Note: the PDK is modified. The flow below ran on IHP SG13G2 with a modified .lib file, in which the cells' delays, pin capacitances and power were randomly rescaled. The results are therefore not those of the original IHP SG13G2. The other PDK files (.lef, .gds, wire RC) are unchanged.

## config.mk

```make
export PLATFORM = ihp-sg13g2
export DESIGN_NAME = wb_write_arbiter
export DESIGN_NICKNAME = d
export VERILOG_FILES = /design/src/rtl/wb_write_arbiter.sv
export SDC_FILE = /design/constraint.sdc
export NUM_CORES = 1
export LEC_CHECK = 0
export ABC_AREA = 1
export ABC_CLOCK_PERIOD_IN_PS = 2500
export BUFFER_PORTS_ARGS = -buffer_cell sg13g2_buf_2
export CORE_MARGIN = 30
export CORE_UTILIZATION = 23
export DETAILED_ROUTE_END_ITERATION = 12
export LIB_FILES = /design/modified/sg13g2_stdcell_typ_1p20V_25C.lib
export PLACE_DENSITY = 0.41
export SYNTH_ARGS = -nofsm -noshare
export SYNTH_HDL_FRONTEND = slang
export SYNTH_SLANG_ARGS = --single-unit
```

## constraint.sdc

```tcl
create_clock -name clk -period 2.5 [get_ports clk]
set_input_delay 0 -clock clk [delete_from_list [all_inputs] [get_ports clk]]
set_output_delay 0 -clock clk [all_outputs]
set_load 0.02 [all_outputs]
```

## src/rtl/wb_write_arbiter.sv

```systemverilog
// Merges pipeline WB-stage and MDU writebacks onto the single register-file write port.
// Optional macro WB_MDU_BYPASS_EN enables a same-cycle MDU write when the port and FIFO are idle.
module wb_write_arbiter #(
  parameter int DEPTH = 2,
  parameter int PTR_W = 1
) (
  input  logic               clk,
  input  logic               rst_n,
  input  logic               wb_valid_i,
  input  logic [4:0]         wb_rd_i,
  input  logic signed [31:0] wb_data_i,
  input  logic               mdu_valid_i,
  input  logic [4:0]         mdu_rd_i,
  input  logic signed [31:0] mdu_data_i,
  output logic               mdu_ready_o,
  output logic [4:0]         RDaddr_o,
  output logic signed [31:0] RDdata_o,
  output logic               RegWrite_o,
  output logic [31:0]        pending_mask_o,
  output logic [PTR_W:0]     fifo_count_o
);

  localparam logic [PTR_W:0]   DEPTH_C = (PTR_W + 1)'(DEPTH);
  localparam logic [PTR_W-1:0] LAST_C  = PTR_W'(DEPTH - 1);

  logic signed [31:0] data_q [DEPTH];
  logic [4:0]         rd_q   [DEPTH];
  logic [DEPTH-1:0]   vld_q;
  logic [PTR_W-1:0]   wr_ptr;
  logic [PTR_W-1:0]   rd_ptr;
  logic [PTR_W:0]     count;

  logic        wb_hit;
  logic        fifo_empty;
  logic        accept;
  logic        bypass;
  logic        push;
  logic        pop;
  logic [31:0] pend_mask;

  function automatic logic [PTR_W-1:0] ptr_inc(input logic [PTR_W-1:0] p);
    return (p == LAST_C) ? '0 : p + PTR_W'(1);
  endfunction

  assign wb_hit      = wb_valid_i && (wb_rd_i != 5'd0);
  assign fifo_empty  = (count == '0);
  // Ready looks at the count before this cycle's pop, so a full FIFO never accepts.
  assign mdu_ready_o = rst_n && (count < DEPTH_C);
  assign accept      = mdu_valid_i && mdu_ready_o;

`ifdef WB_MDU_BYPASS_EN
  assign bypass = accept && fifo_empty && !wb_hit && (mdu_rd_i != 5'd0);
`else
  assign bypass = 1'b0;
`endif

  assign push = accept && (mdu_rd_i != 5'd0) && !bypass;
  assign pop  = rst_n && !wb_hit && !fifo_empty;

  always_comb begin
    RegWrite_o = 1'b0;
    RDaddr_o   = 5'd0;
    RDdata_o   = '0;
    if (rst_n) begin
      if (wb_hit) begin
        RegWrite_o = 1'b1;
        RDaddr_o   = wb_rd_i;
        RDdata_o   = wb_data_i;
      end else if (!fifo_empty) begin
        RegWrite_o = 1'b1;
        RDaddr_o   = rd_q[rd_ptr];
        RDdata_o   = data_q[rd_ptr];
      end else if (bypass) begin
        RegWrite_o = 1'b1;
        RDaddr_o   = mdu_rd_i;
        RDdata_o   = mdu_data_i;
      end
    end
  end

  always_comb begin
    pend_mask = '0;
    for (int i = 0; i < DEPTH; i++) begin
      if (vld_q[i]) pend_mask[rd_q[i]] = 1'b1;
    end
  end

  assign pending_mask_o = rst_n ? pend_mask : '0;
  assign fifo_count_o   = rst_n ? count : '0;

  always_ff @(posedge clk) begin
    if (!rst_n) begin
      wr_ptr <= '0;
      rd_ptr <= '0;
      count  <= '0;
      vld_q  <= '0;
    end else begin
      if (push) begin
        wr_ptr        <= ptr_inc(wr_ptr);
        vld_q[wr_ptr] <= 1'b1;
      end
      if (pop) begin
        rd_ptr        <= ptr_inc(rd_ptr);
        vld_q[rd_ptr] <= 1'b0;
      end
      case ({push, pop})
        2'b10:   count <= count + (PTR_W + 1)'(1);
        2'b01:   count <= count - (PTR_W + 1)'(1);
        default: count <= count;
      endcase
    end
  end

  // Entry payload is not reset; vld_q qualifies it.
  always_ff @(posedge clk) begin
    if (push) begin
      data_q[wr_ptr] <= mdu_data_i;
      rd_q[wr_ptr]   <= mdu_rd_i;
    end
  end

endmodule

```

## ihp-sg13g2_excerpts/config.mk

```make
# From ihp-sg13g2/config.mk (excerpt)
# The design's config.mk overrides what is set with ?=.
export DONT_USE_CELLS += \
sg13g2_lgcp_1 \
sg13g2_sighold \
sg13g2_slgcp_1 \
sg13g2_dfrbp_2
export MIN_ROUTING_LAYER    ?= Metal2
export MAX_ROUTING_LAYER    ?= Metal5
```

## ihp-sg13g2_excerpts/tech.lef

```lef
# From ihp-sg13g2/lef/sg13g2_tech.lef (excerpt)
LAYER Metal1
  TYPE ROUTING ;
  DIRECTION HORIZONTAL ;
  PITCH 0.42 ;
  WIDTH 0.16 ;
END Metal1
LAYER Metal2
  TYPE ROUTING ;
  DIRECTION VERTICAL ;
  PITCH 0.48 ;
  WIDTH 0.20 ;
END Metal2
LAYER Metal3
  TYPE ROUTING ;
  DIRECTION HORIZONTAL ;
  PITCH 0.42 ;
  WIDTH 0.20 ;
END Metal3
LAYER Metal4
  TYPE ROUTING ;
  DIRECTION VERTICAL ;
  PITCH 0.48 ;
  WIDTH 0.20 ;
END Metal4
LAYER Metal5
  TYPE ROUTING ;
  DIRECTION HORIZONTAL ;
  PITCH 0.42 ;
  WIDTH 0.20 ;
END Metal5
# From ihp-sg13g2/lef/sg13g2_stdcell.lef (excerpt)
SITE CoreSite
  CLASS CORE ;
  SIZE 0.48 BY 3.78 ;
END CoreSite
```

## ihp-sg13g2_excerpts/setRC.tcl

```tcl
# From ihp-sg13g2/setRC.tcl (excerpt)
# kohm/um and pF/um, for estimates until the routed wires are extracted.
set_layer_rc -layer Metal2 -resistance 2.53519E-03 -capacitance 1.69121E-04
set_layer_rc -layer Metal3 -resistance 1.54329E-03 -capacitance 1.82832E-04
set_layer_rc -layer Metal4 -resistance 6.31424E-04 -capacitance 1.66454E-04
set_layer_rc -layer Metal5 -resistance 6.84051E-04 -capacitance 8.57431E-05
set_wire_rc -signal -resistance 2.07259E-03 -capacitance 1.73072E-04
set_wire_rc -clock -resistance 2.48603E-03 -capacitance 1.44812E-04
```

## ihp-sg13g2_excerpts/modified/cells.lib

```liberty
/* Modified .lib (not the original IHP SG13G2 values) */
/* An excerpt, not the whole library; the values are the modified ones that the flow read. It holds,
   for a selection of cell families, the type with the most total area after synthesis. It also
   covers part of the worst setup path after layout. Some of that path's arcs have their delay
   table, with only the index points near the path's slews and loads. Where several tables fit an
   arc's edges, the slowest sets its delay; tables that set no delay on this path are left out. The
   other tables are samples, cut to their first index points. Other cells, attributes and tables are
   omitted. */
/* /design/modified/sg13g2_stdcell_typ_1p20V_25C.lib (modified) */
library (sg13g2_stdcell_typ_1p20V_25C) {
  delay_model : table_lookup;
  capacitive_load_unit (1,pf);
  leakage_power_unit : "1pW";
  time_unit : "1ns";
  voltage_unit : "1V";
  input_threshold_pct_fall : 50;
  input_threshold_pct_rise : 50;
  nom_voltage : 1.2;
  output_threshold_pct_fall : 50;
  output_threshold_pct_rise : 50;
  slew_lower_threshold_pct_fall : 20;
  slew_lower_threshold_pct_rise : 20;
  slew_upper_threshold_pct_fall : 80;
  slew_upper_threshold_pct_rise : 80;
  power_lut_template (POWER_7x7ds1) {
    variable_1 : input_transition_time;
    variable_2 : total_output_net_capacitance;
  }
  lu_table_template (TIMING_DELAY_7x7ds1) {
    variable_1 : input_net_transition;
    variable_2 : total_output_net_capacitance;
  }
  power_lut_template (passive_POWER_7x1ds1) {
    variable_1 : input_transition_time;
  }
  cell (sg13g2_a21oi_1) {
    area : 9.072;
    cell_leakage_power : 241.546;
    pin (Y) {
      direction : "output";
      function : "!((A1*A2)+B1)";
      timing () {
        related_pin : "B1";
        timing_sense : negative_unate;
        timing_type : combinational;
        when : "(A1 * !A2)";
        cell_rise (TIMING_DELAY_7x7ds1) {
          index_1 ("0.0186, 0.0966");
          index_2 ("0.001, 0.0234");
          values ( \
            "0.0429242, 0.172546", \
            "0.06933, 0.206725" \
          );
        }
      }
      internal_power () {
        related_pin : "B1";
        rise_power (POWER_7x7ds1) {
          index_1 ("0.0186, 0.0966, 0.174");
          index_2 ("0.001, 0.0234, 0.039");
          values ( \
            "0.00255754, 0.00306783, 0.00302076", \
            "0.00248975, 0.00278401, 0.00283879", \
            "0.00266538, 0.00269671, 0.00276457" \
          );
        }
      }
    }
    pin (A1) {
      direction : "input";
      capacitance : 0.00235086;
    }
    pin (A2) {
      direction : "input";
      capacitance : 0.0023786;
    }
    pin (B1) {
      direction : "input";
      capacitance : 0.00224507;
    }
  }
  cell (sg13g2_buf_1) {
    area : 7.2576;
    pin (X) {
      direction : "output";
      function : "A";
      timing () {
        related_pin : "A";
        timing_sense : positive_unate;
        timing_type : combinational;
        cell_rise (TIMING_DELAY_7x7ds1) {
          index_1 ("0.0186, 0.0966, 0.174, 0.3294, 0.6408");
          index_2 ("0.001, 0.0234, 0.039, 0.0648");
          values ( \
            "0.0725633, 0.16836, 0.231981, 0.336996", \
            "0.121142, 0.217873, 0.281598, 0.386447", \
            "0.15153, 0.249337, 0.312941, 0.417967", \
            "0.194046, 0.295948, 0.359432, 0.463984", \
            "0.251202, 0.363552, 0.426491, 0.53091" \
          );
        }
      }
    }
    pin (A) {
      direction : "input";
      capacitance : 0.00210495;
    }
  }
  cell (sg13g2_buf_8) {
    area : 23.5872;
    cell_leakage_power : 1516.99;
    pin (X) {
      direction : "output";
      function : "A";
    }
    pin (A) {
      direction : "input";
      capacitance : 0.00796618;
    }
  }
  cell (sg13g2_dfrbpq_1) {
    area : 48.9888;
    cell_leakage_power : 1235.45;
    pin (Q) {
      direction : "output";
      function : "IQ";
      timing () {
        related_pin : "CLK";
        timing_sense : non_unate;
        timing_type : rising_edge;
        cell_rise (TIMING_DELAY_7x7ds1) {
          index_1 ("0.0186, 0.0966, 0.174");
          index_2 ("0.001, 0.0234, 0.039");
          values ( \
            "0.192264, 0.272514, 0.325793", \
            "0.238476, 0.319433, 0.372855", \
            "0.270049, 0.350857, 0.404265" \
          );
        }
      }
    }
    pin (CLK) {
      direction : "input";
      capacitance : 0.00315744;
      internal_power () {
        rise_power (passive_POWER_7x1ds1) {
          index_1 ("0.0186, 0.0966, 0.174");
          values ( \
            "0.0117096, 0.0113001, 0.0113281" \
          );
        }
      }
    }
    pin (D) {
      direction : "input";
      capacitance : 0.00161837;
    }
    pin (RESET_B) {
      direction : "input";
      capacitance : 0.00579879;
    }
    ff (IQ,IQN) {
      clear : "RESET_B'";
      clocked_on : "CLK";
      next_state : "D";
    }
  }
  cell (sg13g2_inv_1) {
    area : 5.4432;
    cell_leakage_power : 123.486;
    pin (Y) {
      direction : "output";
      function : "!(A)";
      timing () {
        related_pin : "A";
        timing_sense : negative_unate;
        timing_type : combinational;
        cell_rise (TIMING_DELAY_7x7ds1) {
          index_1 ("0.0186, 0.0966, 0.174");
          index_2 ("0.001, 0.0234, 0.039");
          values ( \
            "0.0158348, 0.0653706, 0.0986655", \
            "0.0306717, 0.0980818, 0.132703", \
            "0.0380837, 0.123993, 0.162652" \
          );
        }
      }
    }
    pin (A) {
      direction : "input";
      capacitance : 0.00278143;
    }
  }
  cell (sg13g2_nand2_1) {
    area : 7.2576;
    cell_leakage_power : 120.243;
    pin (Y) {
      direction : "output";
      function : "!(A*B)";
    }
    pin (A) {
      direction : "input";
      capacitance : 0.00259734;
    }
    pin (B) {
      direction : "input";
      capacitance : 0.00268031;
    }
  }
  cell (sg13g2_nand2_2) {
    area : 10.8864;
    pin (Y) {
      direction : "output";
      function : "!(A*B)";
      timing () {
        related_pin : "A";
        timing_sense : negative_unate;
        timing_type : combinational;
        cell_rise (TIMING_DELAY_7x7ds1) {
          index_1 ("0.0186, 0.0966, 0.174");
          index_2 ("0.001, 0.0468");
          values ( \
            "0.0184003, 0.0780238", \
            "0.0350747, 0.116417", \
            "0.0431314, 0.146667" \
          );
        }
      }
    }
    pin (A) {
      direction : "input";
      capacitance : 0.00503246;
    }
    pin (B) {
      direction : "input";
      capacitance : 0.00514182;
    }
  }
  cell (sg13g2_nor2_1) {
    area : 7.2576;
    cell_leakage_power : 120.239;
    pin (Y) {
      direction : "output";
      function : "!(A+B)";
      internal_power () {
        related_pin : "B";
        rise_power (POWER_7x7ds1) {
          index_1 ("0.0186, 0.0966");
          index_2 ("0.001, 0.0234, 0.039");
          values ( \
            "0.00167468, 0.00198792, 0.0019898", \
            "0.00161214, 0.00179802, 0.00182465" \
          );
        }
      }
    }
    pin (A) {
      direction : "input";
      capacitance : 0.0022501;
    }
    pin (B) {
      direction : "input";
      capacitance : 0.0021601;
    }
  }
  cell (sg13g2_nor2_2) {
    area : 10.8864;
    pin (Y) {
      direction : "output";
      function : "!(A+B)";
      timing () {
        related_pin : "B";
        timing_sense : negative_unate;
        timing_type : combinational;
        cell_fall (TIMING_DELAY_7x7ds1) {
          index_1 ("0.0186, 0.0966, 0.174");
          index_2 ("0.001, 0.0234");
          values ( \
            "0.015213, 0.03666", \
            "0.0297476, 0.0670283", \
            "0.037408, 0.0869053" \
          );
        }
      }
    }
    pin (A) {
      direction : "input";
      capacitance : 0.00429446;
    }
    pin (B) {
      direction : "input";
      capacitance : 0.0041472;
    }
  }
  cell (sg13g2_o21ai_1) {
    area : 9.072;
    cell_leakage_power : 283.674;
    pin (Y) {
      direction : "output";
      function : "!((A1+A2)*B1)";
      timing () {
        related_pin : "A1";
        timing_sense : negative_unate;
        timing_type : combinational;
        cell_rise (TIMING_DELAY_7x7ds1) {
          index_1 ("0.0186, 0.0966, 0.174");
          index_2 ("0.001, 0.0234");
          values ( \
            "0.062831, 0.210209", \
            "0.0896274, 0.24067", \
            "0.107051, 0.266739" \
          );
        }
      }
    }
    pin (A1) {
      direction : "input";
      capacitance : 0.00384357;
    }
    pin (A2) {
      direction : "input";
      capacitance : 0.00380828;
    }
    pin (B1) {
      direction : "input";
      capacitance : 0.00365898;
    }
  }
  cell (sg13g2_tiehi) {
    area : 7.2576;
    cell_leakage_power : 143.423;
    pin (L_HI) {
      direction : "output";
      function : "1";
    }
  }
}
```

The following results are with the modified .lib, not the original.
# Use of the excerpt's cells after synthesis
[synth_cell_usage]
columns = ["lib_cell", "n", "area_um2"]
rows = [
  ["dfrbpq_1", 81, 3968.1],
  ["nor2_1", 192, 1393.5],
  ["a21oi_1", 114, 1034.2],
  ["inv_1", 74, 402.8],
  ["buf_8", 15, 353.8],
  ["nand2_1", 14, 101.6],
  ["buf_1", 11, 79.8],
  ["o21ai_1", 5, 45.4],
  ["nand2_2", 2, 21.8],
  ["nor2_2", 2, 21.8],
  ["tiehi", 1, 7.3],
  ["other types (10)", 158, 1862.2],
  ["all cells", 669, 9292.1],
]

# Worst setup path after layout, arc by arc
# Extracted parasitics: loads include the wires, and delays are computed at the effective capacitance, not at the whole load.
[layout_launch]
kind = "input-to-reg"
port_arrival_ns = 0.0000
[layout_arcs]
columns = ["lib_cell", "arc", "edges", "input_wire_delay_ns", "in_slew_ns", "output_load_pF", "cell_delay_ns", "t_out_ns"]
rows = [
  ["dlygate4sd3_1", "A->X", "fall->fall", 0.0000, 0.0001, 0.0067, 0.5382, 0.5382],
  ["buf_2", "A->X", "fall->fall", 0.0001, 0.0688, 0.0138, 0.1486, 0.6870],
  ["nor2_1", "A->Y", "fall->rise", 0.0002, 0.0504, 0.0047, 0.0567, 0.7439],
  ["nand2_1", "A->Y", "rise->fall", 0.0000, 0.0472, 0.0039, 0.0464, 0.7904],
  ["nor2_1", "B->Y", "fall->rise", 0.0000, 0.0348, 0.0127, 0.0851, 0.8755],
  ["dlygate4sd3_1", "A->X", "rise->rise", 0.0002, 0.0926, 0.0069, 0.5902, 1.4659],
  ["nor2_2", "B->Y", "rise->fall", 0.0001, 0.0705, 0.0198, 0.0516, 1.5176],
  ["nand2_2", "A->Y", "fall->rise", 0.0001, 0.0423, 0.0200, 0.0508, 1.5685],
  ["buf_1", "A->X", "rise->rise", 0.0004, 0.0526, 0.0308, 0.2196, 1.7885],
  ["buf_1", "A->X", "rise->rise", 0.0009, 0.1916, 0.0143, 0.2144, 2.0038],
  ["buf_1", "A->X", "rise->rise", 0.0002, 0.1013, 0.0300, 0.2463, 2.2503],
  ["nor2_1", "B->Y", "rise->fall", 0.0004, 0.1870, 0.0025, 0.0482, 2.2989],
  ["a21oi_1", "B1->Y", "fall->rise", 0.0000, 0.0340, 0.0029, 0.0594, 2.3583],
]
[layout_path_end]
arrival_time_ns = 2.3584
t_required_ns = 2.7933
setup_slack_ns = 0.4350

The following results are with the modified .lib, not the original.
==> impl_results.md <==
* Result of the run: finished with violations
* Failing checks: fanout limit
* Total routed wirelength at 25.34 mm
* Area growth from synthesis to layout at 34.71%
* Routed Antenna Nets at 0
* Vias in the first global route at 5,458
* Reg2Reg Depth at 7
* Antenna violations before repair at 0
* Global-route wire length before repair at 37.91 mm
* R2R Setup Slk at 0.48 ns
* TAP cells at 0
* Startpoint of the worst register-to-register path: count[1]
* Peak clock frequency supported by timing at 0.4843 GHz
* GRT overflow at 0
* Largest driver fanout on the critical path at 8
* Height of the die at 261.0 µm
* Post-Synthesis Cell Area at 9293 µm²
* Class of the tightest hold or removal check: in -> reg
* Fraction of layout cells with a size suffix above 1 at 21.39%
* Commonest cells in the netlist: nor2_1 (192), a21oi_1 (114), dfrbpq_1 (81)
* Core area at 40,200 µm²
* DIE AREA at 68,130 µm²
* Arrival time of the worst setup path at 2.36 ns
* Slew at the pin closest to its max-slew limit at 0.4032 ns
* Worst Hold End: count[1]
* HPWL reported at the end of detailed placement at 20.87 mm
* # Max-Cap Violations at 0
* Number of iterations in the first detailed-routing pass at 7
* Main flop type after synthesis: dfrbpq_1
* Time the worst path needs with I/O delays and setup at 2.065 ns
* Mean cell area of the mapped netlist at 13.89 µm²
* Leak pwr at 4343 nW
* Average detailed-routed wire length per instance at 25.57 µm
* Worst supply voltage drop on vdd at 5.983 mV
* Total routing usage reported by global routing at 4.936%
* Summed negative setup slack over all endpoints at 0 ns
* Quantity of gates resized following cts at 0
* Part of the cycle the worst path needs at 82.60%
* Vias per Instance at 5.179
* CP Data Required Time at 2.79 ns
* Final nets at 1,056
* Largest clock skew in the final design at 0.009945 ns
* RSZ-0062 raised after global routing: false
* Top cell type's share of synthesized area at 42.70%
* DP Worst Slack at 1.007 ns
* Source-to-sink clock delay at the later pin of the worst-skew pair at 0.45 ns
* Number of design rule violations left after detail routing at 0
* Largest cells by area after synthesis: dfrbpq_1 (43%), nor2_1 (15%), a21oi_1 (11%), nor3_1 (5.5%), inv_1 (4.3%)
* Number of I/O port buffers at 150
* Number of placement rows at 53
* Max-slew violation count at 0
* Worst hold start: wb_valid_i
* WHS Path Cells at 6
* Critical path launch point type: input port
* Master cell of the clock root buffer: buf_8
* Final weighted congestion of routability-driven global placement at 0.5474
* Kind of critical path: in -> reg
* Post-route setup slack at 0.4350 ns
* Clock Sinks at 81
* Critical path capture point type: flop
* Most frequently used cell type in the post-synthesis netlist: nor2_1
* Number of I/O pins at 151
* Die width at 261.0 µm
* Maximum number of pins on one net before global-route repair at 17
* Number of max-fanout violations in the final report at 1
* Sum of Metal3 wire segment lengths after detailed routing at 11.74 mm
* Warnings, synthesis at 1
* Initial standard-cell utilization of the core at 23.12%
* CTS Buf Count at 17
* Gate count of the mapped netlist at 669
* Finish-stage setup viols at 0
* H-tree Lvls at 4
* TritonCTS clock tree: done
* Worst-case headroom to the max-slew limit at 83.92%
* Total count of hold-check failures in the final report at 0
* Number of flip-flops and latches in the synthesized netlist at 81
* Total Metal4 wirelength after detailed routing at 268 µm
* Cell type with the largest total area after synthesis: dfrbpq_1
* Metal2 WL at 13.33 mm
* PD cells at 468.8 nW/µm²
* Sequential cell area fraction in the yosys report at 42.70%
* Maximum root-to-sink buffer count at 2
* Post-synth cell types at 21
* Number of design-rule violations left by the first detailed-router iteration at 250
* Clock slew seen by the registers of the worst setup and hold paths at 0.05 ns
* # diodes at 0
* Worst R2R End: data_q[0][27]
* Number of vias in the routed layout at 5,132
## repair_timing
| item | 4_1_cts | 5_1_grt |
|---|---|---|
| setup buffers | 0 | 0 |
| setup endpoints to repair | 0 | 0 |
| hold endpoints to repair | 78 | 0 |
| hold buffers | 42 | 0 |
## worst max path at each step
stage                start       endpoint  slack [ns]
6_report       mdu_rd_i[2]  data_q[1][24]        0.43
5_1_grt        mdu_rd_i[2]  data_q[1][16]        0.22
4_1_cts        mdu_rd_i[2]  data_q[1][24]        0.41
3_5_place_dp    wb_rd_i[3]   RDdata_o[22]        1.01
3_3_place_gp    wb_rd_i[0]   RDdata_o[13]        1.06
2_1_floorplan     count[1]  data_q[0][26]        1.47
## placed cells by master, fill, tap and decap left out, drive strengths merged
cell	synthesis	layout
buf	44	244
nor2	194	194
a21oi	134	134
dfrbpq	81	81
tiehi	1	81
inv	77	77
nor3	58	58
dlygate4sd3	0	42
a22oi	32	32
nor2b	16	16
nand2	16	16
nor4	11	11
o21ai	5	5
## per-layer routing
metal / share of wire, % / global-route usage, %
Metal5: 0 / 0
Metal4: 1.1 / 0
Metal3: 46 / 8.340
Metal2: 53 / 11.73
## registers in the layout (all words and copies together), names as in the netlist, named ones only
register / count
count: 2
data_q: 64
rd_ptr: 1
rd_q: 10
vld_q: 2
wr_ptr: 1
## through the flow
| stage | utilization, % | hold WS [ns] | area [µm²] | std cells | total power [mW] |
|---|---|---|---|---|---|
| 2_1_floorplan | - | 0.05606 | 9874 | 749 | 3.640 |
| 3_3_place_gp | 27.03 | 0.2051 | 10870 | 917 | 4.007 |
| 3_5_place_dp | 27.03 | 0.2046 | 10870 | 917 | 4.012 |
| 4_1_cts | 31.15 | 0.02171 | 12520 | 991 | 5.948 |
| 5_1_grt | 31.15 | 0.01432 | 12520 | 991 | 6.219 |
| 6_report | 31.15 | 0.02816 | 12520 | 991 | 5.869 |
## logic make-up after synthesis
group,synth area share (%)
AO/OA/AOI/OAI,18.48
other,0.07810
AND/OR/NAND/NOR,25.23
flip-flops,42.70
buffers and inverters,13.51
## cell type report
type	instances	area, µm²
fill	2786	27680
multi-input combinational	466	4062
sequential	81	3968
timing repair buffer	254	2498
clock buffer	32	967.1
tie	81	587.9
inverter	77	435.5
## power by group
part           total (mW)  internal, mW  switching (mW)
Combinational        1.22         0.505           0.715
Sequential           2.79          2.62           0.162
Clock                1.86          1.39           0.471
## critical path, stage by stage
cell,delay [ns]
dlygate4sd3_1,0.54
buf_2,0.15
nor2_1,0.06
nand2_1,0.05
nor2_1,0.09
dlygate4sd3_1,0.59
nor2_2,0.05
nand2_2,0.05
buf_1,0.22
buf_1,0.21
buf_1,0.25
nor2_1,0.05
a21oi_1,0.06
Note: power is estimated with default switching activity, not from simulation.
